Note: the PDK is modified. The flow below ran on IHP SG13G2 with a modified .lib file, in which the cells' delays, pin capacitances and power were randomly rescaled. The results are therefore not those of the original IHP SG13G2. The other PDK files (.lef, .gds, wire RC) are unchanged.

--- config.mk ---
export PLATFORM = ihp-sg13g2
export DESIGN_NAME = mem_access_unit
export DESIGN_NICKNAME = d
export VERILOG_FILES = /design/src/rtl/mau_pkg.sv /design/src/rtl/mau_align.sv /design/src/rtl/mem_access_unit.sv
export SDC_FILE = /design/constraint.sdc
export NUM_CORES = 1
export LEC_CHECK = 0
export BUFFER_PORTS_ARGS = -buffer_cell sg13g2_buf_2
export CAP_MARGIN = 20
export CORE_ASPECT_RATIO = 1.5
export CORE_MARGIN = 20
export CORE_UTILIZATION = 52
export DETAILED_ROUTE_END_ITERATION = 16
export HOLD_SLACK_MARGIN = 0.02
export LIB_FILES = /design/modified/sg13g2_stdcell_typ_1p20V_25C.lib
export PLACE_DENSITY = 0.9
export SYNTH_ARGS = -nofsm -noshare
export SYNTH_HDL_FRONTEND = slang
export SYNTH_HIERARCHICAL = 1
export SYNTH_SLANG_ARGS = --single-unit
--- constraint.sdc ---
create_clock -name clk -period 0.94 [get_ports clk]
set_clock_uncertainty 0.2 [all_clocks]
set_input_delay 0.188 -clock clk [delete_from_list [all_inputs] [get_ports clk]]
set_output_delay 0.188 -clock clk [all_outputs]
set_load 0.01 [all_outputs]
--- src/rtl/mau_pkg.sv ---
// mau_pkg -- shared definitions for the memory access unit.
//   SIZE_*      : request/bus size encodings (2'b11 is folded onto byte)
//   mau_state_t : FSM state encoding (IDLE, BUS, RESP)
//   STDOUT_ADDR / EXIT_ADDR : well-known store targets; they travel over the
//                             bus like any other address
//   norm_size() : folds the reserved 2'b11 size onto byte
package mau_pkg;

   localparam logic [1:0] SIZE_WORD = 2'b00;
   localparam logic [1:0] SIZE_HALF = 2'b01;
   localparam logic [1:0] SIZE_BYTE = 2'b10;

   localparam logic [31:0] STDOUT_ADDR = 32'hf000_0000;
   localparam logic [31:0] EXIT_ADDR   = 32'hff00_0000;

   typedef enum logic [1:0] {
      ST_IDLE = 2'b00,
      ST_BUS  = 2'b01,
      ST_RESP = 2'b10
   } mau_state_t;

   function automatic logic [1:0] norm_size(input logic [1:0] s);
      return (s == 2'b11) ? SIZE_BYTE : s;
   endfunction

endpackage

--- src/rtl/mau_align.sv ---
// mau_align -- combinational data steering between the pipeline and the bus.
//   size       : normalised transfer size (SIZE_WORD/HALF/BYTE)
//   is_signed  : sign-extend half/byte loads when set
//   load_raw   : data as seen on the bus (DDT_in)
//   store_raw  : right-justified store data from the pipeline
//   load_data  : extended load result (word unchanged)
//   store_data : bus write data, narrow sizes in the low bits, upper bits 0
module mau_align
   import mau_pkg::*;
(
   input  logic [1:0]  size,
   input  logic        is_signed,
   input  logic [31:0] load_raw,
   input  logic [31:0] store_raw,
   output logic [31:0] load_data,
   output logic [31:0] store_data
);

   always_comb begin
      load_data  = load_raw;
      store_data = store_raw;
      case (size)
         SIZE_WORD: begin
            load_data  = load_raw;
            store_data = store_raw;
         end
         SIZE_HALF: begin
            load_data  = {{16{is_signed & load_raw[15]}}, load_raw[15:0]};
            store_data = {16'h0000, store_raw[15:0]};
         end
         default: begin
            load_data  = {{24{is_signed & load_raw[7]}}, load_raw[7:0]};
            store_data = {24'h000000, store_raw[7:0]};
         end
      endcase
   end

endmodule

--- src/rtl/mem_access_unit.sv ---
// mem_access_unit -- bridges a pipeline load/store request onto a simple
// MREQ/ACKD_n memory bus and returns one completion pulse per request.
//   clk, rst            : clock; synchronous active-low reset
//   req_*               : pipeline request (valid/ready handshake)
//   resp_valid/rdata/err: one-cycle completion with extended load data
//   DAD, DDT_*          : bus address, write data/enable, read data
//   MREQ, WRITE, SIZE   : bus request, direction, size
//   ACKD_n              : active-low bus acknowledge (only looked at in BUS)
//   dbg_state           : current FSM state, for observation
// Parameter TIMEOUT (1..255): BUS cycles without ACK before an error response.
// Build option MAU_MISALIGN_CHECK_EN: when defined, misaligned word/half
// requests skip the bus and complete with resp_err=1; otherwise addresses are
// forwarded unchanged.
//
// Handshake: a request transfers on a rising edge where req_valid && req_ready;
// req_ready is high only in IDLE and does not depend on req_valid, and the
// request fields are only sampled on that edge.
module mem_access_unit
   import mau_pkg::*;
#(
   parameter int unsigned TIMEOUT = 255
) (
   input  logic        clk,
   input  logic        rst,
   input  logic        req_valid,
   input  logic        req_write,
   input  logic [1:0]  req_size,
   input  logic        req_signed,
   input  logic [31:0] req_addr,
   input  logic [31:0] req_wdata,
   output logic        req_ready,
   output logic        resp_valid,
   output logic [31:0] resp_rdata,
   output logic        resp_err,
   output logic [31:0] DAD,
   output logic [31:0] DDT_out,
   output logic        DDT_oe,
   input  logic [31:0] DDT_in,
   output logic        MREQ,
   output logic        WRITE,
   output logic [1:0]  SIZE,
   input  logic        ACKD_n,
   output mau_state_t  dbg_state
);

   // Last count value before the wait counter would reach TIMEOUT.
   localparam logic [7:0] WAIT_LAST = 8'(TIMEOUT - 1);

   mau_state_t  state;
   logic        mreq_q;
   logic        write_q;
   logic [1:0]  size_q;
   logic        signed_q;
   logic [31:0] addr_q;
   logic [31:0] wdata_q;
   logic [7:0]  wait_cnt;
   logic        resp_valid_q;
   logic        resp_err_q;
   logic [31:0] resp_rdata_q;

   logic [1:0]  req_size_n;
   logic        misalign;
   logic [31:0] load_data;
   logic [31:0] store_data;

   assign req_size_n = norm_size(req_size);

`ifdef MAU_MISALIGN_CHECK_EN
   assign misalign = ((req_size_n == SIZE_WORD) && (req_addr[1:0] != 2'b00)) ||
                     ((req_size_n == SIZE_HALF) && req_addr[0]);
`else
   assign misalign = 1'b0;
`endif

   // Steering works off the registered request, so bus data stays stable
   // for the whole BUS phase.
   mau_align u_align (
      .size       (size_q),
      .is_signed  (signed_q),
      .load_raw   (DDT_in),
      .store_raw  (wdata_q),
      .load_data  (load_data),
      .store_data (store_data)
   );

   always_ff @(posedge clk) begin
      if (!rst) begin
         state        <= ST_IDLE;
         mreq_q       <= 1'b0;
         write_q      <= 1'b0;
         size_q       <= SIZE_WORD;
         signed_q     <= 1'b0;
         addr_q       <= 32'h0;
         wdata_q      <= 32'h0;
         wait_cnt     <= 8'h00;
         resp_valid_q <= 1'b0;
         resp_err_q   <= 1'b0;
         resp_rdata_q <= 32'h0;
      end else begin
         resp_valid_q <= 1'b0;
         case (state)
            ST_IDLE: begin
               if (req_valid) begin
                  addr_q       <= req_addr;
                  write_q      <= req_write;
                  size_q       <= req_size_n;
                  signed_q     <= req_signed;
                  wdata_q      <= req_wdata;
                  wait_cnt     <= 8'h00;
                  resp_rdata_q <= 32'h0;
                  if (misalign) begin
                     state        <= ST_RESP;
                     resp_valid_q <= 1'b1;
                     resp_err_q   <= 1'b1;
                  end else begin
                     state      <= ST_BUS;
                     mreq_q     <= 1'b1;
                     resp_err_q <= 1'b0;
                  end
               end
            end
            ST_BUS: begin
               // ACK is checked first so it wins over a same-cycle timeout.
               if (!ACKD_n) begin
                  state        <= ST_RESP;
                  mreq_q       <= 1'b0;
                  resp_valid_q <= 1'b1;
                  resp_err_q   <= 1'b0;
                  resp_rdata_q <= write_q ? 32'h0 : load_data;
               end else if (wait_cnt == WAIT_LAST) begin
                  state        <= ST_RESP;
                  mreq_q       <= 1'b0;
                  resp_valid_q <= 1'b1;
                  resp_err_q   <= 1'b1;
                  resp_rdata_q <= 32'h0;
                  wait_cnt     <= wait_cnt + 8'h01;
               end else begin
                  wait_cnt <= wait_cnt + 8'h01;
               end
            end
            ST_RESP: begin
               state <= ST_IDLE;
            end
            default: begin
               state  <= ST_IDLE;
               mreq_q <= 1'b0;
            end
         endcase
      end
   end

   assign req_ready  = (state == ST_IDLE);
   assign resp_valid = resp_valid_q;
   assign resp_err   = resp_err_q;
   assign resp_rdata = resp_rdata_q;
   assign MREQ       = mreq_q;
   assign WRITE      = write_q;
   assign SIZE       = size_q;
   assign DAD        = addr_q;
   assign DDT_oe     = mreq_q & write_q;
   assign DDT_out    = (mreq_q & write_q) ? store_data : 32'h0;
   assign dbg_state  = state;

endmodule

--- ihp-sg13g2_excerpts/config.mk ---
# Some lines of ihp-sg13g2/config.mk
# A value set with ?= is a default, which the design's own settings replace.
export DONT_USE_CELLS += \
sg13g2_lgcp_1 \
sg13g2_sighold \
sg13g2_slgcp_1 \
sg13g2_dfrbp_2
export MIN_ROUTING_LAYER    ?= Metal2
export MAX_ROUTING_LAYER    ?= Metal5
--- ihp-sg13g2_excerpts/tech.lef ---
# Some lines of ihp-sg13g2/lef/sg13g2_tech.lef
LAYER Metal1
  TYPE ROUTING ;
  DIRECTION HORIZONTAL ;
  PITCH 0.42 ;
  WIDTH 0.16 ;
END Metal1
LAYER Metal2
  TYPE ROUTING ;
  DIRECTION VERTICAL ;
  PITCH 0.48 ;
  WIDTH 0.20 ;
END Metal2
LAYER Metal3
  TYPE ROUTING ;
  DIRECTION HORIZONTAL ;
  PITCH 0.42 ;
  WIDTH 0.20 ;
END Metal3
LAYER Metal4
  TYPE ROUTING ;
  DIRECTION VERTICAL ;
  PITCH 0.48 ;
  WIDTH 0.20 ;
END Metal4
LAYER Metal5
  TYPE ROUTING ;
  DIRECTION HORIZONTAL ;
  PITCH 0.42 ;
  WIDTH 0.20 ;
END Metal5
# Some lines of ihp-sg13g2/lef/sg13g2_stdcell.lef
SITE CoreSite
  CLASS CORE ;
  SIZE 0.48 BY 3.78 ;
END CoreSite
--- ihp-sg13g2_excerpts/setRC.tcl ---
# Some lines of ihp-sg13g2/setRC.tcl
# kohm/um and pF/um, for estimates until the routed wires are extracted.
set_layer_rc -layer Metal2 -resistance 2.53519E-03 -capacitance 1.69121E-04
set_layer_rc -layer Metal3 -resistance 1.54329E-03 -capacitance 1.82832E-04
set_layer_rc -layer Metal4 -resistance 6.31424E-04 -capacitance 1.66454E-04
set_layer_rc -layer Metal5 -resistance 6.84051E-04 -capacitance 8.57431E-05
set_wire_rc -signal -resistance 2.07259E-03 -capacitance 1.73072E-04
set_wire_rc -clock -resistance 2.48603E-03 -capacitance 1.44812E-04
--- ihp-sg13g2_excerpts/modified/cells.lib ---
/* modified .lib: these are not the original PDK's values */
/* An excerpt, not the whole library; the values are the modified ones that the flow read. It holds,
   for a selection of cell families, the type with the most instances after synthesis of the first
   run. Some cells of the worst setup path after synthesis of the first run are included. Some of
   that path's arcs have their delay table, with only the index points near the path's slews and
   loads. Where several tables fit an arc's edges, the slowest sets its delay; tables that set no
   delay on this path are left out. Further tables are examples, with their first few index points
   only. Everything else is left out. */
/* /design/modified/sg13g2_stdcell_typ_1p20V_25C.lib (modified) */
library (sg13g2_stdcell_typ_1p20V_25C) {
  delay_model : table_lookup;
  capacitive_load_unit (1,pf);
  leakage_power_unit : "1pW";
  time_unit : "1ns";
  voltage_unit : "1V";
  input_threshold_pct_fall : 50;
  input_threshold_pct_rise : 50;
  nom_voltage : 1.2;
  output_threshold_pct_fall : 50;
  output_threshold_pct_rise : 50;
  slew_lower_threshold_pct_fall : 20;
  slew_lower_threshold_pct_rise : 20;
  slew_upper_threshold_pct_fall : 80;
  slew_upper_threshold_pct_rise : 80;
  power_lut_template (POWER_7x7ds1) {
    variable_1 : input_transition_time;
    variable_2 : total_output_net_capacitance;
  }
  lu_table_template (TIMING_DELAY_7x7ds1) {
    variable_1 : input_net_transition;
    variable_2 : total_output_net_capacitance;
  }
  power_lut_template (passive_POWER_7x1ds1) {
    variable_1 : input_transition_time;
  }
  cell (sg13g2_a21oi_1) {
    area : 9.072;
    cell_leakage_power : 214.072;
    pin (Y) {
      direction : "output";
      function : "!((A1*A2)+B1)";
      max_capacitance : 0.3;
      timing () {
        related_pin : "A1";
        timing_sense : negative_unate;
        timing_type : combinational;
        cell_rise (TIMING_DELAY_7x7ds1) {
          index_1 ("0.0186, 0.0966, 0.174");
          index_2 ("0.001, 0.0234, 0.039");
          values ( \
            "0.0314298, 0.119731, 0.180053", \
            "0.048674, 0.141479, 0.202085", \
            "0.0581135, 0.159763, 0.22114" \
          );
        }
      }
      internal_power () {
        related_pin : "B1";
        rise_power (POWER_7x7ds1) {
          index_1 ("0.0186, 0.0966, 0.174");
          index_2 ("0.001, 0.0234, 0.039");
          values ( \
            "0.00328512, 0.00394057, 0.00388011", \
            "0.00319805, 0.00357601, 0.00364637", \
            "0.00342363, 0.00346388, 0.00355104" \
          );
        }
      }
    }
    pin (A1) {
      direction : "input";
      capacitance : 0.00280295;
      rise_capacitance : 0.00277691;
      fall_capacitance : 0.00282899;
    }
    pin (A2) {
      direction : "input";
      capacitance : 0.00283603;
      rise_capacitance : 0.00287911;
      fall_capacitance : 0.00279294;
    }
    pin (B1) {
      direction : "input";
      capacitance : 0.00267681;
      rise_capacitance : 0.00274238;
      fall_capacitance : 0.00261124;
    }
  }
  cell (sg13g2_and2_1) {
    area : 9.072;
    cell_leakage_power : 331.64;
    pin (X) {
      direction : "output";
      function : "(A*B)";
      max_capacitance : 0.3;
      timing () {
        related_pin : "A";
        timing_sense : positive_unate;
        timing_type : combinational;
        cell_rise (TIMING_DELAY_7x7ds1) {
          index_1 ("0.0186, 0.0966, 0.174");
          index_2 ("0.001, 0.0234");
          values ( \
            "0.0358006, 0.0729443", \
            "0.0531831, 0.0908523", \
            "0.0645899, 0.102705" \
          );
        }
      }
    }
    pin (A) {
      direction : "input";
      capacitance : 0.00213575;
      rise_capacitance : 0.00213727;
      fall_capacitance : 0.00213422;
    }
    pin (B) {
      direction : "input";
      capacitance : 0.00213034;
      rise_capacitance : 0.00217518;
      fall_capacitance : 0.0020855;
    }
  }
  cell (sg13g2_buf_1) {
    area : 7.2576;
    cell_leakage_power : 281.308;
    pin (X) {
      direction : "output";
      function : "A";
      max_capacitance : 0.3;
    }
    pin (A) {
      direction : "input";
      capacitance : 0.00196915;
      rise_capacitance : 0.00199468;
      fall_capacitance : 0.00194362;
    }
  }
  cell (sg13g2_buf_2) {
    area : 9.072;
    pin (X) {
      direction : "output";
      function : "A";
      max_capacitance : 0.6;
      timing () {
        related_pin : "A";
        timing_sense : positive_unate;
        timing_type : combinational;
        cell_rise (TIMING_DELAY_7x7ds1) {
          index_1 ("0.0186, 0.0966, 0.174");
          index_2 ("0.001, 0.0468");
          values ( \
            "0.0297162, 0.0668871", \
            "0.0495595, 0.0873032", \
            "0.0623985, 0.100927" \
          );
        }
      }
    }
    pin (A) {
      direction : "input";
      capacitance : 0.00227876;
      rise_capacitance : 0.00231681;
      fall_capacitance : 0.0022407;
    }
  }
  cell (sg13g2_dfrbpq_1) {
    area : 48.9888;
    cell_leakage_power : 1495.81;
    pin (Q) {
      direction : "output";
      function : "IQ";
      max_capacitance : 0.3;
      timing () {
        related_pin : "CLK";
        timing_sense : non_unate;
        timing_type : rising_edge;
        cell_rise (TIMING_DELAY_7x7ds1) {
          index_1 ("0.0186, 0.0966, 0.174");
          index_2 ("0.001, 0.0234");
          values ( \
            "0.106292, 0.150658", \
            "0.13184, 0.176597", \
            "0.149295, 0.19397" \
          );
        }
      }
    }
    pin (CLK) {
      direction : "input";
      capacitance : 0.00268659;
      rise_capacitance : 0.00288027;
      fall_capacitance : 0.00246063;
      internal_power () {
        rise_power (passive_POWER_7x1ds1) {
          index_1 ("0.0186, 0.0966, 0.174");
          values ( \
            "0.015576, 0.0150313, 0.0150685" \
          );
        }
      }
    }
    pin (D) {
      direction : "input";
      capacitance : 0.00137703;
      rise_capacitance : 0.00136724;
      fall_capacitance : 0.00138683;
    }
    pin (RESET_B) {
      direction : "input";
      capacitance : 0.00493406;
      rise_capacitance : 0.00494369;
      fall_capacitance : 0.00492603;
    }
    ff (IQ,IQN) {
      clear : "RESET_B'";
      clocked_on : "CLK";
      next_state : "D";
    }
  }
  cell (sg13g2_inv_1) {
    area : 5.4432;
    cell_leakage_power : 84.4243;
    pin (Y) {
      direction : "output";
      function : "!(A)";
      max_capacitance : 0.3;
      timing () {
        related_pin : "A";
        timing_sense : negative_unate;
        timing_type : combinational;
        cell_rise (TIMING_DELAY_7x7ds1) {
          index_1 ("0.0186, 0.0966");
          index_2 ("0.001, 0.0234, 0.039");
          values ( \
            "0.0207703, 0.0857459, 0.129418", \
            "0.0402317, 0.128653, 0.174065" \
          );
        }
      }
    }
    pin (A) {
      direction : "input";
      capacitance : 0.0029248;
      rise_capacitance : 0.00297758;
      fall_capacitance : 0.00287202;
    }
  }
  cell (sg13g2_mux2_2) {
    area : 19.9584;
    cell_leakage_power : 825.81;
    pin (X) {
      direction : "output";
      function : "(!S*A0)+(S*A1)";
      max_capacitance : 0.6;
      timing () {
        related_pin : "A1";
        timing_sense : positive_unate;
        timing_type : combinational;
        cell_rise (TIMING_DELAY_7x7ds1) {
          index_1 ("0.0186, 0.0966");
          index_2 ("0.001, 0.0468");
          values ( \
            "0.0843377, 0.16754", \
            "0.120523, 0.205087" \
          );
        }
      }
    }
    pin (A0) {
      direction : "input";
      capacitance : 0.00241171;
      rise_capacitance : 0.00244605;
      fall_capacitance : 0.00237736;
    }
    pin (A1) {
      direction : "input";
      capacitance : 0.00250148;
      rise_capacitance : 0.00253595;
      fall_capacitance : 0.00246702;
    }
    pin (S) {
      direction : "input";
      capacitance : 0.0043867;
      rise_capacitance : 0.00442708;
      fall_capacitance : 0.0043463;
    }
  }
  cell (sg13g2_nand2_1) {
    area : 7.2576;
    cell_leakage_power : 133.243;
    pin (Y) {
      direction : "output";
      function : "!(A*B)";
      max_capacitance : 0.3;
      internal_power () {
        related_pin : "B";
        rise_power (POWER_7x7ds1) {
          index_1 ("0.0186, 0.0966, 0.174");
          index_2 ("0.001, 0.0234");
          values ( \
            "0.00247441, 0.00266157", \
            "0.0022809, 0.00248889", \
            "0.00242848, 0.00241066" \
          );
        }
      }
    }
    pin (A) {
      direction : "input";
      capacitance : 0.00239532;
      rise_capacitance : 0.00242994;
      fall_capacitance : 0.0023607;
    }
    pin (B) {
      direction : "input";
      capacitance : 0.00247184;
      rise_capacitance : 0.0025697;
      fall_capacitance : 0.00237397;
    }
  }
  cell (sg13g2_nand4_1) {
    area : 10.8864;
    pin (Y) {
      direction : "output";
      function : "!(A*B*C*D)";
      max_capacitance : 0.3;
      timing () {
        related_pin : "C";
        timing_sense : negative_unate;
        timing_type : combinational;
        cell_fall (TIMING_DELAY_7x7ds1) {
          index_1 ("0.0186, 0.0966");
          index_2 ("0.001, 0.0234");
          values ( \
            "0.0736464, 0.239116", \
            "0.0975012, 0.267005" \
          );
        }
      }
    }
    pin (A) {
      direction : "input";
      capacitance : 0.00238295;
      rise_capacitance : 0.00240905;
      fall_capacitance : 0.00235685;
    }
    pin (B) {
      direction : "input";
      capacitance : 0.00249858;
      rise_capacitance : 0.00257879;
      fall_capacitance : 0.00241836;
    }
    pin (C) {
      direction : "input";
      capacitance : 0.00251413;
      rise_capacitance : 0.00260489;
      fall_capacitance : 0.00242337;
    }
    pin (D) {
      direction : "input";
      capacitance : 0.00248945;
      rise_capacitance : 0.00259065;
      fall_capacitance : 0.00238826;
    }
  }
  cell (sg13g2_nor2_1) {
    area : 7.2576;
    pin (Y) {
      direction : "output";
      function : "!(A+B)";
      max_capacitance : 0.3;
      timing () {
        related_pin : "B";
        timing_sense : negative_unate;
        timing_type : combinational;
        cell_rise (TIMING_DELAY_7x7ds1) {
          index_1 ("0.0186, 0.0966");
          index_2 ("0.001, 0.0234, 0.039");
          values ( \
            "0.0191396, 0.0906574, 0.139308", \
            "0.0314919, 0.109722, 0.158426" \
          );
        }
      }
    }
    pin (A) {
      direction : "input";
      capacitance : 0.00352719;
      rise_capacitance : 0.00349413;
      fall_capacitance : 0.00356025;
    }
    pin (B) {
      direction : "input";
      capacitance : 0.00338611;
      rise_capacitance : 0.00347161;
      fall_capacitance : 0.00330059;
    }
  }
  cell (sg13g2_nor2b_1) {
    area : 9.072;
    cell_leakage_power : 229.254;
    pin (Y) {
      direction : "output";
      function : "!(A+!B_N)";
      max_capacitance : 0.3;
    }
    pin (A) {
      direction : "input";
      capacitance : 0.00339124;
      rise_capacitance : 0.00347696;
      fall_capacitance : 0.00330551;
    }
    pin (B_N) {
      direction : "input";
      capacitance : 0.00262848;
      rise_capacitance : 0.00266351;
      fall_capacitance : 0.00259346;
    }
  }
  cell (sg13g2_o21ai_1) {
    area : 9.072;
    cell_leakage_power : 220.354;
    pin (Y) {
      direction : "output";
      function : "!((A1+A2)*B1)";
      max_capacitance : 0.3;
      timing () {
        related_pin : "A1";
        timing_sense : negative_unate;
        timing_type : combinational;
        cell_rise (TIMING_DELAY_7x7ds1) {
          index_1 ("0.0186, 0.0966, 0.174");
          index_2 ("0.001, 0.0234, 0.039");
          values ( \
            "0.0507995, 0.169957, 0.251548", \
            "0.0724647, 0.194584, 0.276391", \
            "0.0865518, 0.215661, 0.297767" \
          );
        }
      }
    }
    pin (A1) {
      direction : "input";
      capacitance : 0.00296696;
      rise_capacitance : 0.00304848;
      fall_capacitance : 0.00288545;
    }
    pin (A2) {
      direction : "input";
      capacitance : 0.00293973;
      rise_capacitance : 0.00310424;
      fall_capacitance : 0.00277522;
    }
    pin (B1) {
      direction : "input";
      capacitance : 0.00282447;
      rise_capacitance : 0.00290367;
      fall_capacitance : 0.00274528;
    }
  }
  cell (sg13g2_tiehi) {
    area : 7.2576;
    cell_leakage_power : 124.261;
    pin (L_HI) {
      direction : "output";
      function : "1";
    }
  }
  cell (sg13g2_xor2_1) {
    area : 14.5152;
    cell_leakage_power : 467.587;
    pin (X) {
      direction : "output";
      function : "(A^B)";
      max_capacitance : 0.3;
      timing () {
        related_pin : "B";
        timing_sense : positive_unate;
        timing_type : combinational;
        when : "!A";
        cell_fall (TIMING_DELAY_7x7ds1) {
          index_1 ("0.0186, 0.0966");
          index_2 ("0.001, 0.0234");
          values ( \
            "0.0696295, 0.122013", \
            "0.0964731, 0.150099" \
          );
        }
      }
    }
    pin (A) {
      direction : "input";
      capacitance : 0.0052282;
      rise_capacitance : 0.00529042;
      fall_capacitance : 0.00516596;
    }
    pin (B) {
      direction : "input";
      capacitance : 0.00467341;
      rise_capacitance : 0.00474726;
      fall_capacitance : 0.00459955;
    }
  }
}
(results with the modified .lib)
**After elaboration in Yosys (flattened, before gate mapping)**

Index checks and enable logic that the tools add are counted.

- Flip-flop bits (word level): 113
- Input port bits: 104
- Output and inout port bits: 106
- Logic and storage cells: 59

- Add/subtract/negate cells: 1
- Equality and inequality tests: 8
- Multiplexer cells: 26
- Bitwise gates (word level): 4
- Reductions and logical operators: 9

Operators with widths:

| kind | number |
|---|---|
| 32-bit case mux with 2 select lines | 3 |
| 32-bit 2-to-1 mux | 5 |
| 8-bit 2-to-1 mux | 2 |
| 8-bit case mux with 2 select lines | 1 |
| 3-bit AND reduction | 3 |
| 8-bit by 1-bit adder with 8-bit output (second input constant) | 1 |
| 8-bit equality test (second input constant) | 1 |
| 1-bit 2-to-1 mux | 8 |
| 2-bit 2-to-1 mux | 4 |
| 2-bit AND reduction | 3 |
| 2-bit by 1-bit equality test with 1-bit output (second input constant) | 2 |
| 2-bit equality test (second input constant) | 2 |
| 2-bit logical NOT | 2 |
| 2-bit inequality test (second input constant) | 2 |
| 2-bit case mux with 2 select lines | 1 |
| 1-bit bitwise AND | 3 |
| 3-bit inequality test (second input constant) | 1 |
| 1-bit case mux with 3 select lines | 1 |
| 1-bit case mux with 2 select lines | 1 |
| 2-bit nonzero test | 1 |
| 1-bit inverter | 1 |

**Depth between registers and ports, before layout**

Gate-level depths: netlist of the first run.

- Depth in word-level cells: 5
- Mapped depth: 8
- Depth with buffers taken out: 5

**By module**

The synthesis of the first run kept the hierarchy.

Modules (own cells, without submodules):

| module | times used | cells an instance | area each (um2) |
|---|---|---|---|
| mem_access_unit | 1 | 548 | 9258.8 |
| mau_align | 1 | 91 | 896.3 |

**Least setup slack after synthesis of the first run**

OpenSTA, ideal clock, no wires.

- Path kind: input port to flip-flop
- Start: input ACKD_n
- End: register wait_cnt[4]
- Library setup time: 0.079 ns
- Data arrival time: 0.571 ns
- Setup slack: 0.090 ns
- Stages on the path: 5
- Path buffers: 1
- Cell sequence: buf_2 mux2_2 nand4_1 xor2_1 nor2_1

- Cells in the longest elaborated chain, start to end: 2

RTL lines:

| item | line | RTL |
|---|---|---|
| start, declared | mem_access_unit.sv:42 | `input logic ACKD_n,` |
| 2-bit inequality test (no source line) | -- |  |
| 3-bit AND reduction (no source line) | -- |  |
| end signal, assigned | mem_access_unit.sv:136 | `wait_cnt <= wait_cnt + 8'h01;` |
| end signal, assigned | mem_access_unit.sv:138 | `wait_cnt <= wait_cnt + 8'h01;` |
| end, declared | mem_access_unit.sv:56 | `logic [7:0] wait_cnt;` |

Every way passes these cells.
A chain may end at the register's enable or synchronous reset.

**Final worst setup path of the first run**

- Start: register state[1], in the netlist dbg_state[1]
- End: register wdata_q[10]

- Cells in the longest elaborated chain, start to end: 2

RTL lines:

| item | line | RTL |
|---|---|---|
| start, declared | mem_access_unit.sv:49 | `mau_state_t state;` |
| start signal, assigned | mem_access_unit.sv:88 | `state <= ST_IDLE;` |
| start signal, assigned | mem_access_unit.sv:112 | `state <= ST_RESP;` |
| start signal, assigned | mem_access_unit.sv:116 | `state <= ST_BUS;` |
| 2-bit logical NOT | mem_access_unit.sv:101 | `case (state)` |
| 2-bit AND reduction (no source line) | -- |  |
| end signal, assigned | mem_access_unit.sv:108 | `wdata_q <= req_wdata;` |
| end, declared | mem_access_unit.sv:55 | `logic [31:0] wdata_q;` |

Every way passes these cells.

**The excerpt's cells in the synthesized netlist of the first run**

Instances and area:

| cell | number | total area (um2) |
|---|---|---|
| nand2_1 | 227 | 1647.5 |
| dfrbpq_1 | 113 | 5535.7 |
| a21oi_1 | 73 | 662.3 |
| and2_1 | 54 | 489.9 |
| buf_1 | 43 | 312.1 |
| o21ai_1 | 36 | 326.6 |
| nor2b_1 | 10 | 90.7 |
| nor2_1 | 8 | 58.1 |
| nand4_1 | 6 | 65.3 |
| buf_2 | 6 | 54.4 |
| xor2_1 | 4 | 58.1 |
| inv_1 | 4 | 21.8 |
| mux2_2 | 1 | 20.0 |
| tiehi | 1 | 7.3 |
| types not in the excerpt (18) | 53 | 805.6 |
| total | 639 | 10155.2 |

**Slew, load and delay along the worst setup path after synthesis of the first run**

OpenSTA, ideal clock, no wires.

- Path kind: input port to flip-flop
- Arrival at the input port: 0.1880 ns

Arcs:

| cell | arc | transitions | input transition (ns) | output load (pF) | cell delay (ns) | output arrival (ns) |
|---|---|---|---|---|---|---|
| buf_2 | A to X | rise to rise | 0.0000 | 0.0219 | 0.0419 | 0.2299 |
| mux2_2 | A1 to X | rise to rise | 0.0292 | 0.0123 | 0.1099 | 0.3398 |
| nand4_1 | C to Y | rise to fall | 0.0467 | 0.0046 | 0.1091 | 0.4488 |
| xor2_1 | B to X | fall to fall | 0.0848 | 0.0033 | 0.0979 | 0.5467 |
| nor2_1 | B to Y | fall to rise | 0.0447 | 0.0014 | 0.0245 | 0.5712 |

- Data arrival time: 0.5712 ns
- Data required time: 0.6610 ns
- Setup slack: 0.0897 ns

(results with the modified .lib)
==> results of run 1 <==
-- layout make-up --
| class | count | area, um2 | share of cell area, % |
|---|---|---|---|
| Tie cell | 113 | 820 | 4.58 |
| Clock inverter | 15 | 81.6 | 0.456 |
| Sequential cell | 113 | 5550 | 31.0 |
| Timing Repair Buffer | 496 | 5980 | 33.4 |
| Clock buffer | 49 | 1500 | 8.41 |
| Multi-Input combinational cell | 456 | 3920 | 21.9 |
| Inverter | 5 | 39.9 | 0.223 |
-- state kept, by name, indices dropped and copies added, names as in the netlist, 2 cells and up --
name and count:
DAD 32, resp_rdata 32, wdata_q 32, wait_cnt 8, SIZE 2, dbg_state 2
-- how the worst min path moves through the flow --
| stage | slack (ns) | start | cells past startpoint | end |
|---|---|---|---|---|
| 2_1_floorplan | -0.02 | wait_cnt[6] | 2 | wait_cnt[6] |
| 4_1_cts | 0.02 | DDT_in[21] | 5 | resp_rdata[21] |
| 3_3_place_gp | -0.009 | wdata_q[17] | 2 | wdata_q[17] |
| 5_1_grt | 0.01 | resp_rdata[22] | 2 | resp_rdata[22] |
| 3_5_place_dp | -0.005 | DAD[15] | 2 | DAD[15] |
| 6_report | 0.01 | resp_rdata[22] | 2 | resp_rdata[22] |
-- power by group through the flow --
| stage | sequential, mW | clock [mW] | combinational, mW |
|---|---|---|---|
| after floorplan | 9.73 | 0 | 0.594 |
| after global placement | 9.72 | 0 | 1.02 |
| after detailed placement | 9.72 | 0 | 1.04 |
| after CTS | 9.68 | 8.74 | 1.69 |
| after global routing | 9.73 | 9.15 | 2.09 |
| final | 9.72 | 8.99 | 2.01 |
-- per-stage QoR --
| step | instance area (um2) | hold slack [ns] | cells | power, mW |
|---|---|---|---|---|
| 2_1_floorplan | 11000 | -0.0209 | 751 | 10.3 |
| 3_5_place_dp | 12800 | -0.00481 | 982 | 10.8 |
| 6_report | 17900 | 0.0110 | 1247 | 20.7 |
| 4_1_cts | 17500 | 0.0203 | 1236 | 20.1 |
| 5_1_grt | 17900 | 0.0129 | 1247 | 21.0 |
| 3_3_place_gp | 12800 | -0.00896 | 982 | 10.7 |
-- per-layer routing --
| layer | wire [um] | GRT usage (%) | up-vias |
|---|---|---|---|
| Metal5 | 107 | 0 | - |
| Metal4 | 7570 | 4.46 | 18 |
| Metal3 | 16500 | 20.5 | 864 |
| Metal2 | 21500 | 44.9 | 3822 |
| Metal1 | - | - | 3219 |
-- synthesized netlist by cell type --
library cell,n
xor2_1,4
inv_8,1
and3_1,3
nor2_1,8
inv_1,4
and4_1,1
nor2b_1,10
xnor2_1,1
nor3_1,1
nand2_1,227
mux2_1,1
buf_2,6
buf_1,43
a21oi_1,73
nand3b_1,2
buf_8,13
nor2b_2,1
nor3_2,1
o21ai_1,36
a21o_1,8
a21oi_2,2
and2_1,54
tiehi,1
dfrbpq_1,113
nand3_1,3
mux2_2,1
buf_4,2
nand2_2,10
nor2_2,1
a22oi_1,1
nand4_1,6
a221oi_1,1
-- critical path, cell delays in order (launching register included) --
cell      delay, ns
dfrbpq_2       0.14
nor2_1         0.08
and2_2         0.08
buf_2          0.08
buf_1          0.09
nand2_1        0.10
a21oi_1        0.10
-- kinds of logic after synthesis --
family | Yosys count | synth area share [%]
and+or+nand+nor | 328 | 25.7
AOI/OAI and AO/OA | 121 | 11.3
DFF | 113 | 54.5
buffers and inverters | 69 | 7.31
xor gates and xnor gates | 5 | 0.715
muxes | 2 | 0.375
other | 1 | 0.0715
-- timing repair --
item | 4_1_cts | 5_1_grt
pin swaps | 3 | 11
hold buffers | 184 | 0
gates resized for setup | 13 | 50
hold endpoints to repair | 103 | 0
setup buffers | 6 | 13
setup endpoints to repair | 33 | 105
==> run_results.csv, run 1 <==
group,metric,value,unit
outcome,status,"finished, violations left",
outcome,violations,"max-fanout violations, negative setup slack",
timing,drv_fanout,1,
pwr,p_comb_share,9.7,%
layout,syn2layout_area_growth,76.2,%
min_path,hp-class,"register to register",
setup_path,setup.worst_path.end_class,"register",
drt,drt_pass1_iterations,5,
pwr,max-vdd-ir-drop,0.0355,V
layout,num-fill-cells,359,
pwr,switchingPower,3.08,mW
synth,ys_ff_latch,113,
grt,grt_pass1_vias,7240,
synth,syn_area_per_cell,15.9,um2
die,coreArea,18900,um2
setup_path,rrSetupSlack,-0.03,ns
clocking,clock-root-buffer,"buf_8",
clocking,path_clk_slew,0.01,ns
synth,syn_inst,639,
die,rows,44,
die,tapCellCount,0,
clocking,numClockSinks,113,
placement,gp_congestion,0.599,
timing,fmax,1030,MHz
drt,num_vias,7923,
grt,overflow,0,
setup_path,critPathLaunch,"dbg_state[1]",
synth,netlist_area,10200,um2
drt,drc,0,
clocking,cts_tree,"done",
die,ios,210,
layout,diodes,0,
layout,final_common_cell,"buf_2",
drt,antenna_left,0,
placement,io_buffers,209,
synth,synth_largest_area_cell,"dfrbpq_1",
synth,yosys_warnings,4,
synth,yosysSeqAreaShare,54.5,%
grt,grt_max_degree,17,
timing,min_period,0.971,ns
timing,worst_slack,-0.0306,ns
pwr,clkPwrFrac,43.4,%
layout,nets,1338,
drt,drtIter0Drc,875,
timing,setup_violations,13,
clocking,cts_buffers,49,
timing,worst_pin_slew,0.162,ns
pwr,p_leak,748,nW
setup_path,reg2reg_from,"dbg_state[1]",
layout,fin_util,94.6,%
clocking,cts_max_level,5,
setup_path,worst_setup_path_start_kind,"register",
synth,synth_cell_type_count,32,
pwr,p_per_area,1160,nW/um2
timing,hold_violations,0,
clocking,clk_latency,0.17,ns
setup_path,critPathMaxFanout,8,
die,start_util,53.7,%
drt,wl,45700,um
setup_path,timing.reg2reg.worst_path_depth,6,
setup_path,worstSetupPathType,"register to register",
die,dieHeight,211,um
grt,grt_pass1_wl,58600,um
setup_path,arrival,0.85,ns
pwr,seq_power_share,46.9,%
drt,wire_per_inst,36.6,um
synth,synth_top_area_share,54.5,%
timing,setup_tns,-0.173,ns
setup_path,worstReg2RegEnd,"wdata_q[10]",
run,drv_cap,0,
setup_path,setup.worst_path.end,"wdata_q[10]",
layout,final_cell_mix,"235 x buf_2, 221 x nand2_1, 184 x dlygate4sd3_1, 113 x tiehi, 107 x dfrbpq_1",
die,fp.dieW,154,um
drt,vias_per_cell,6.35,
layout,drive_gt1_share,27.1,%
synth,synth_area_leaders,"dfrbpq_1 55%, nand2_1 16%, a21oi_1 6.5%, and2_1 4.8%, o21ai_1 3.2%",
clocking,clockBufferDepth,3,
pwr,power.internal,17.6,mW
grt,antenna_found_initial,0,
timing,maxSlewViolCount,0,
setup_path,required,0.81,ns
placement,dp_hpwl,19800,um
pwr,switching_share,14.9,%
timing,rsz0062_at_grt,"yes",
timing,relSlewSlack,93.5,%
grt,track_usage,16.6,%
placement,place_ws,0.0116,ns
timing,min_period_over_period,103,%
die,die_area,32500,um2
Power figures use the tool's default switching activity.
==> run 2, diff against run 1 <==
--- a/config.mk
+++ b/config.mk
@@ -5,16 +5,16 @@
 export SDC_FILE = /design/constraint.sdc
 export NUM_CORES = 1
 export LEC_CHECK = 0
+export ABC_AREA = 1
 export BUFFER_PORTS_ARGS = -buffer_cell sg13g2_buf_2
 export CAP_MARGIN = 20
 export CORE_ASPECT_RATIO = 1.5
 export CORE_MARGIN = 20
-export CORE_UTILIZATION = 52
+export CORE_UTILIZATION = 51
 export DETAILED_ROUTE_END_ITERATION = 16
 export HOLD_SLACK_MARGIN = 0.02
 export LIB_FILES = /design/modified/sg13g2_stdcell_typ_1p20V_25C.lib
-export PLACE_DENSITY = 0.9
+export PLACE_DENSITY = 0.88
 export SYNTH_ARGS = -nofsm -noshare
 export SYNTH_HDL_FRONTEND = slang
-export SYNTH_HIERARCHICAL = 1
 export SYNTH_SLANG_ARGS = --single-unit
(results with the modified .lib)
==> run 2 against run 1 <==
Effect of this change: the run still ends with max-fanout violations, negative setup slack unresolved; worst hold slack better by 0.0095 ns; register-to-register slack about the same; flip-flop and latch count unchanged; maximum frequency down 2.6%; sequential share of layout area up 0.24 points; count of clock-buffer cells in the layout unchanged; synthesized area unchanged; critical endpoint is now DDT_out[24].
==> run_results.csv, run 2 <==
group,metric,value,unit
setup_path,worstReg2RegEnd,"wdata_q[6]",
min_path,hp-class,"register to register",
grt,overflow,0,
placement,io_buffers,209,
timing,setup_tns,-1.15,ns
grt,grt_pass1_vias,7013,
setup_path,setup.worst_path.end_class,"primary output",
setup_path,path_buf_inv,3,
setup_path,arrival,0.61,ns
die,coreArea,19500,um2
timing,worst_pin_slew,0.182,ns
timing,hold_slack,0.0205,ns
die,ios,210,
synth,syn_area_per_cell,15.4,um2
drt,wire_per_inst,34.2,um
setup_path,required,0.55,ns
setup_path,timing.reg2reg.worst_path_depth,8,
timing,maxSlewViolCount,0,
setup_path,critPathMaxFanout,6,
grt,grt_max_degree,17,
synth,synth_common_cells,"113 x dfrbpq_1, 102 x nor2b_1, 96 x inv_1, 74 x a21oi_1, 67 x o21ai_1",
synth,synth_cell_type_count,25,
drt,drt_pass1_iterations,5,
timing,hold_violations,0,
min_path,min-delay-start,"resp_rdata[27]",
pwr,p_comb_share,10.5,%
setup_path,rrSetupSlack,-0.02,ns
synth,ys_ff_latch,113,
layout,final_cell_mix,"224 x buf_2, 142 x dlygate4sd3_1, 113 x tiehi, 108 x dfrbpq_1, 108 x inv_1",
synth,synth_most_common_cell,"dfrbpq_1",
drt,wl,42800,um
clocking,clock-root-buffer,"buf_8",
clocking,numClockSinks,113,
grt,track_usage,15.5,%
synth,syn_inst,659,
min_path,min_to,"resp_rdata[27]",
placement,dp.cells,1026,
drt,drtIter0Drc,1008,
synth,yosysSeqAreaShare,54.5,%
setup_path,critical-path-top-delay-family,"buffers and inverters",
pwr,switchingPower,3.30,mW
outcome,status,"finished, violations left",
timing,rsz0062_at_grt,"yes",
clocking,cts_tree,"done",
pwr,p_per_area,1190,nW/um2
setup_path,worstSetupPathType,"register to primary output",
clocking,cts_buffers,49,
setup_path,worst_setup_path_start_kind,"register",
timing,setup_violations,44,
timing,min_period_over_period,106,%
layout,stdcell_count,1250,
timing,worst_slack,-0.0562,ns
placement,gp_congestion,0.616,
pwr,seq_power_share,46.8,%
timing,fmax,1000,MHz
drt,vias_per_cell,6.15,
drt,num_vias,7684,
setup_path,crit_path_max_incr_delay,0.12,ns
synth,synth_largest_area_cell,"dfrbpq_1",
layout,syn2layout_area_growth,74.8,%
setup_path,reg2reg_from,"dbg_state[0]",
min_path,hold_depth,3,
grt,grt_pass1_wl,55500,um
synth,netlist_area,10200,um2
drt,antenna_left,0,
die,fp.dieW,155,um
synth,synth_ff_type,"dfrbpq_1",
setup_path,worstPathCellList,"nand2_2 > buf_8 > buf_16 > nor4_2 > buf_2",
pwr,max-vdd-ir-drop,0.0155,V
synth,yosys_warnings,1,
layout,drive_gt1_share,29.7,%
layout,nets,1341,
grt,antenna_found_initial,0,
clocking,cts_max_level,5,
layout,diodes,0,
pwr,clkPwrFrac,42.7,%
layout,final_common_cell,"buf_2",
die,tapCellCount,0,
setup_path,slowest_stage,"dfrbpq_2",
timing,drv_fanout,1,
synth,synth_area_leaders,"dfrbpq_1 55%, nor2b_1 9.1%, a21oi_1 6.6%, o21ai_1 6.0%, inv_1 5.1%",
placement,dp_hpwl,19500,um
clocking,path_clk_slew,0.01,ns
die,rows,45,
die,start_util,52.0,%
outcome,violations,"max-fanout violations, negative setup slack",
run,drv_cap,0,
clocking,clk_latency,0.17,ns
die,dieHeight,213,um
pwr,power.internal,17.8,mW
clocking,clockBufferDepth,3,
pwr,switching_share,15.7,%
die,die_area,33000,um2
pwr,p_leak,799,nW
timing,min_period,0.996,ns
synth,synth_top_area_share,54.5,%
drt,drc,0,
timing,relSlewSlack,92.7,%
==> run 2: changes by cell type in the layout (fill, tap and decap cells not counted), sizes merged, moves of 42 or more <==
cell	before	now
nand2	237	16
dlygate4sd3	184	142
nor2b	11	107
nor2	9	64
inv	20	115
==> run 2: layer usage <==
metal / track usage [%] / wire length (um)
Metal2: 41.6 / 20000
Metal3: 20.3 / 15400
Metal4: 3.21 / 7260
Metal5: 0 / 96
==> run 2: per-stage QoR <==
stage / utilization [%] / instance area, um2 / worst slack, ns / power (mW)
global route: 91.0 / 17800 / -0.104 / 21.4
floorplan: - / 11000 / 0.0683 / 10.5
detailed placement: 67.4 / 13200 / 0.0344 / 11.1
CTS: 88.6 / 17300 / -0.0148 / 20.4
finish: 91.0 / 17800 / -0.0562 / 21.1
global placement: 67.4 / 13200 / 0.0555 / 11.1
==> run 2: layout make-up <==
cell class / count / area, um2
inverters: 100 / 575
clock inverters: 15 / 81.6
repair buffers: 459 / 5320
clock buffers: 49 / 1500
flip-flops and latches: 113 / 5540
multi-input cells: 401 / 3910
fillers: 441 / 1760
tie cells: 113 / 820
==> run 2: kinds of logic (layout without fill, tap and decap cells) <==
| kind of cell | after synthesis | count (layout) | synth area share (%) |
|---|---|---|---|
| buf+inv | 144 | 623 | 9.42 |
| compound gates | 141 | 141 | 12.6 |
| other cells | 1 | 113 | 0.0715 |
| flops | 113 | 113 | 54.5 |
| simple gates | 260 | 260 | 23.4 |
==> run 2: power by group through the flow <==
stage / logic [mW] / registers (mW) / clock network [mW]
final: 2.21 / 9.86 / 9.00
after global routing: 2.31 / 9.87 / 9.25
after CTS: 1.88 / 9.81 / 8.69
after detailed placement: 1.28 / 9.85 / 0
after global placement: 1.25 / 9.84 / 0
after floorplan: 0.664 / 9.86 / 0
==> run 2: worst max-delay path by stage <==
stage	to	cells past startpoint	startpoint	slack (ns)
5_1_grt	DDT_out[21]	5	WRITE	-0.10
3_5_place_dp	wait_cnt[1]	8	dbg_state[1]	0.03
6_report	DDT_out[24]	5	MREQ	-0.06
3_3_place_gp	resp_rdata[4]	10	dbg_state[1]	0.06
2_1_floorplan	resp_rdata[26]	9	dbg_state[1]	0.07
4_1_cts	DDT_out[22]	5	WRITE	-0.01
==> run 2: repair_timing <==
item / CTS / global route
endpoints found under the setup margin: 32 / 121
pin swaps: 2 / 14
cloned: 0 / 0
hold endpoints to repair: 100 / 0
hold buffers: 143 / 0
resized for setup: 29 / 63
setup buffers: 4 / 14
==> run 2: tightest hold or removal path, cell delays in order (launching register included) <==
cell and delay, ns:
dfrbpq_1 0.11, nor2b_1 0.04, nor2b_1 0.03, nor2b_1 0.02
==> run 3, diff against run 2 <==
--- a/config.mk
+++ b/config.mk
@@ -15,6 +15,7 @@
 export HOLD_SLACK_MARGIN = 0.02
 export LIB_FILES = /design/modified/sg13g2_stdcell_typ_1p20V_25C.lib
 export PLACE_DENSITY = 0.88
+export SKIP_CTS_REPAIR_TIMING = 1
 export SYNTH_ARGS = -nofsm -noshare
 export SYNTH_HDL_FRONTEND = slang
 export SYNTH_SLANG_ARGS = --single-unit
(results with the modified .lib)
==> run 3 against run 2 <==
Effect of this change: the run still ends with max-fanout violations, negative setup slack unresolved; routed wire length decreased by 14%; global-route usage down 5.1 points; clock power shrank 2%; power is 2.0% lower; sequential share of layout area up 1.4 points; worst setup slack improved by 0.0035 ns; design area fell by 4.2%; die area unchanged; combinational power fell by 12%; via count shrank 8.6%; sequential power barely moved; first-iteration DRC count down 41%; largest cell class unchanged.
==> run_results.csv, run 3 (synthesized netlist as in run 2, its figures left out) <==
group,metric,value,unit
timing,worst_pin_slew,0.155,ns
clocking,cts_tree,"done",
timing,setup_violations,25,
layout,final_common_cell,"buf_2",
setup_path,setup.worst_path.end_class,"primary output",
timing,drv_fanout,1,
die,fp.dieW,155,um
placement,gp_congestion,0.616,
drt,num_vias,7021,
min_path,min_to,"resp_rdata[23]",
timing,hold_violations,0,
clocking,clk_latency,0.16,ns
setup_path,slowest_stage,"dfrbpq_2",
setup_path,timing.reg2reg.worst_path_depth,8,
setup_path,worstReg2RegEnd,"wdata_q[10]",
placement,dp_hpwl,19500,um
timing,fmax,1010,MHz
clocking,cts_max_level,5,
timing,setup_tns,-0.649,ns
drt,antenna_left,0,
timing,worst_slack,-0.0527,ns
run,drv_cap,0,
layout,syn2layout_area_growth,67.4,%
die,ios,210,
setup_path,worstSetupPathType,"register to primary output",
drt,wl,36700,um
layout,num-fill-cells,546,
grt,grt_max_degree,17,
pwr,power,20.6,mW
grt,grt_pass1_wl,38200,um
clocking,path_clk_slew,0.01,ns
outcome,violations,"max-fanout violations, negative setup slack",
grt,antenna_found_initial,0,
timing,min_period,0.993,ns
pwr,p_per_area,1210,nW/um2
drt,drc,0,
setup_path,required,0.55,ns
timing,relSlewSlack,93.8,%
clocking,cts_buffers,49,
outcome,status,"finished, violations left",
die,rows,45,
layout,final_cell_mix,"224 x buf_2, 113 x tiehi, 111 x dlygate4sd3_1, 109 x inv_1, 108 x dfrbpq_1",
placement,dp.cells,1026,
layout,fin_util,87.1,%
clocking,clockBufferDepth,3,
pwr,max-vdd-ir-drop,0.0247,V
setup_path,worst_setup_path_start_kind,"register",
layout,drive_gt1_share,29.2,%
setup_path,worstPathCellList,"nand2_2 > buf_8 > buf_1 > nor2_1 > buf_2",
layout,stdcell_count,1213,
timing,rsz0062_at_grt,"yes",
min_path,hp-class,"register to register",
timing,maxSlewViolCount,0,
placement,place_ws,0.0344,ns
min_path,hold_depth,3,
grt,overflow,0,
die,dieHeight,213,um
setup_path,critPathMaxFanout,7,
grt,grt_pass1_vias,5334,
placement,io_buffers,209,
grt,track_usage,10.4,%
setup_path,path_buf_inv,3,
timing,min_period_over_period,106,%
drt,drt_pass1_iterations,5,
setup_path,arrival,0.60,ns
layout,diodes,0,
drt,wire_per_inst,30.2,um
layout,nets,1304,
layout,fin_area,17000,um2
die,coreArea,19500,um2
setup_path,rrSetupSlack,-0.04,ns
placement,dpl_cell_area,13200,um2
setup_path,reg2reg_from,"dbg_state[1]",
min_path,min-delay-start,"resp_rdata[23]",
die,tapCellCount,0,
die,start_util,52.0,%
setup_path,crit_path_max_incr_delay,0.12,ns
die,die_area,33000,um2
pwr,p_leak,833,nW
clocking,numClockSinks,113,
clocking,clock-root-buffer,"buf_8",
timing,hold_slack,0.0120,ns
drt,vias_per_cell,5.79,
setup_path,critical-path-top-delay-family,"buffers and inverters",
drt,drtIter0Drc,594,
[run 3: cell count changes in the layout (fill, tap and decap cells not counted), sizes merged]
cell,before,now
dlygate4sd3,142,111
buf,365,360
dlygate4sd2,1,0
[run 3: how the worst max path moves through the flow]
| stage | from | end | slack (ns) | cells after the start |
|---|---|---|---|---|
| 2_1_floorplan | dbg_state[1] | resp_rdata[26] | 0.07 | 9 |
| 3_3_place_gp | dbg_state[1] | resp_rdata[4] | 0.06 | 10 |
| 3_5_place_dp | dbg_state[1] | wait_cnt[1] | 0.03 | 8 |
| 4_1_cts | WRITE | DDT_out[22] | -0.11 | 5 |
| 5_1_grt | MREQ | DDT_out[0] | -0.09 | 5 |
| 6_report | WRITE | DDT_out[0] | -0.05 | 5 |
[run 3: layout make-up]
cell class	instances	area, um2	share of cell area, %
Clock buffer	49	1500	8.85
Sequential cell	113	5540	32.6
Clock inverter	15	81.6	0.480
Multi-Input combinational cell	401	3870	22.8
Timing Repair Buffer	422	4600	27.1
Inverter	100	577	3.39
Tie cell	113	820	4.82
[run 3: worst min-delay path: stages (launching register included)]
cell and delay (ns):
dfrbpq_1 0.11, nor2b_1 0.04, nor2b_1 0.03, nor2b_1 0.02
[run 3: per-layer routing]
| layer | share of wire, % | wire length (um) | global-route usage [%] |
|---|---|---|---|
| Metal5 | 0.0027 | 1 | 0 |
| Metal4 | 11 | 4010 | 0 |
| Metal3 | 38 | 13900 | 15.1 |
| Metal2 | 51 | 18800 | 28.1 |
[run 3: report_power, final]
| part | switching, mW | internal (mW) |
|---|---|---|
| Combinational | 0.920 | 1.03 |
| Sequential | 0.103 | 9.74 |
| Clock | 2.03 | 6.83 |
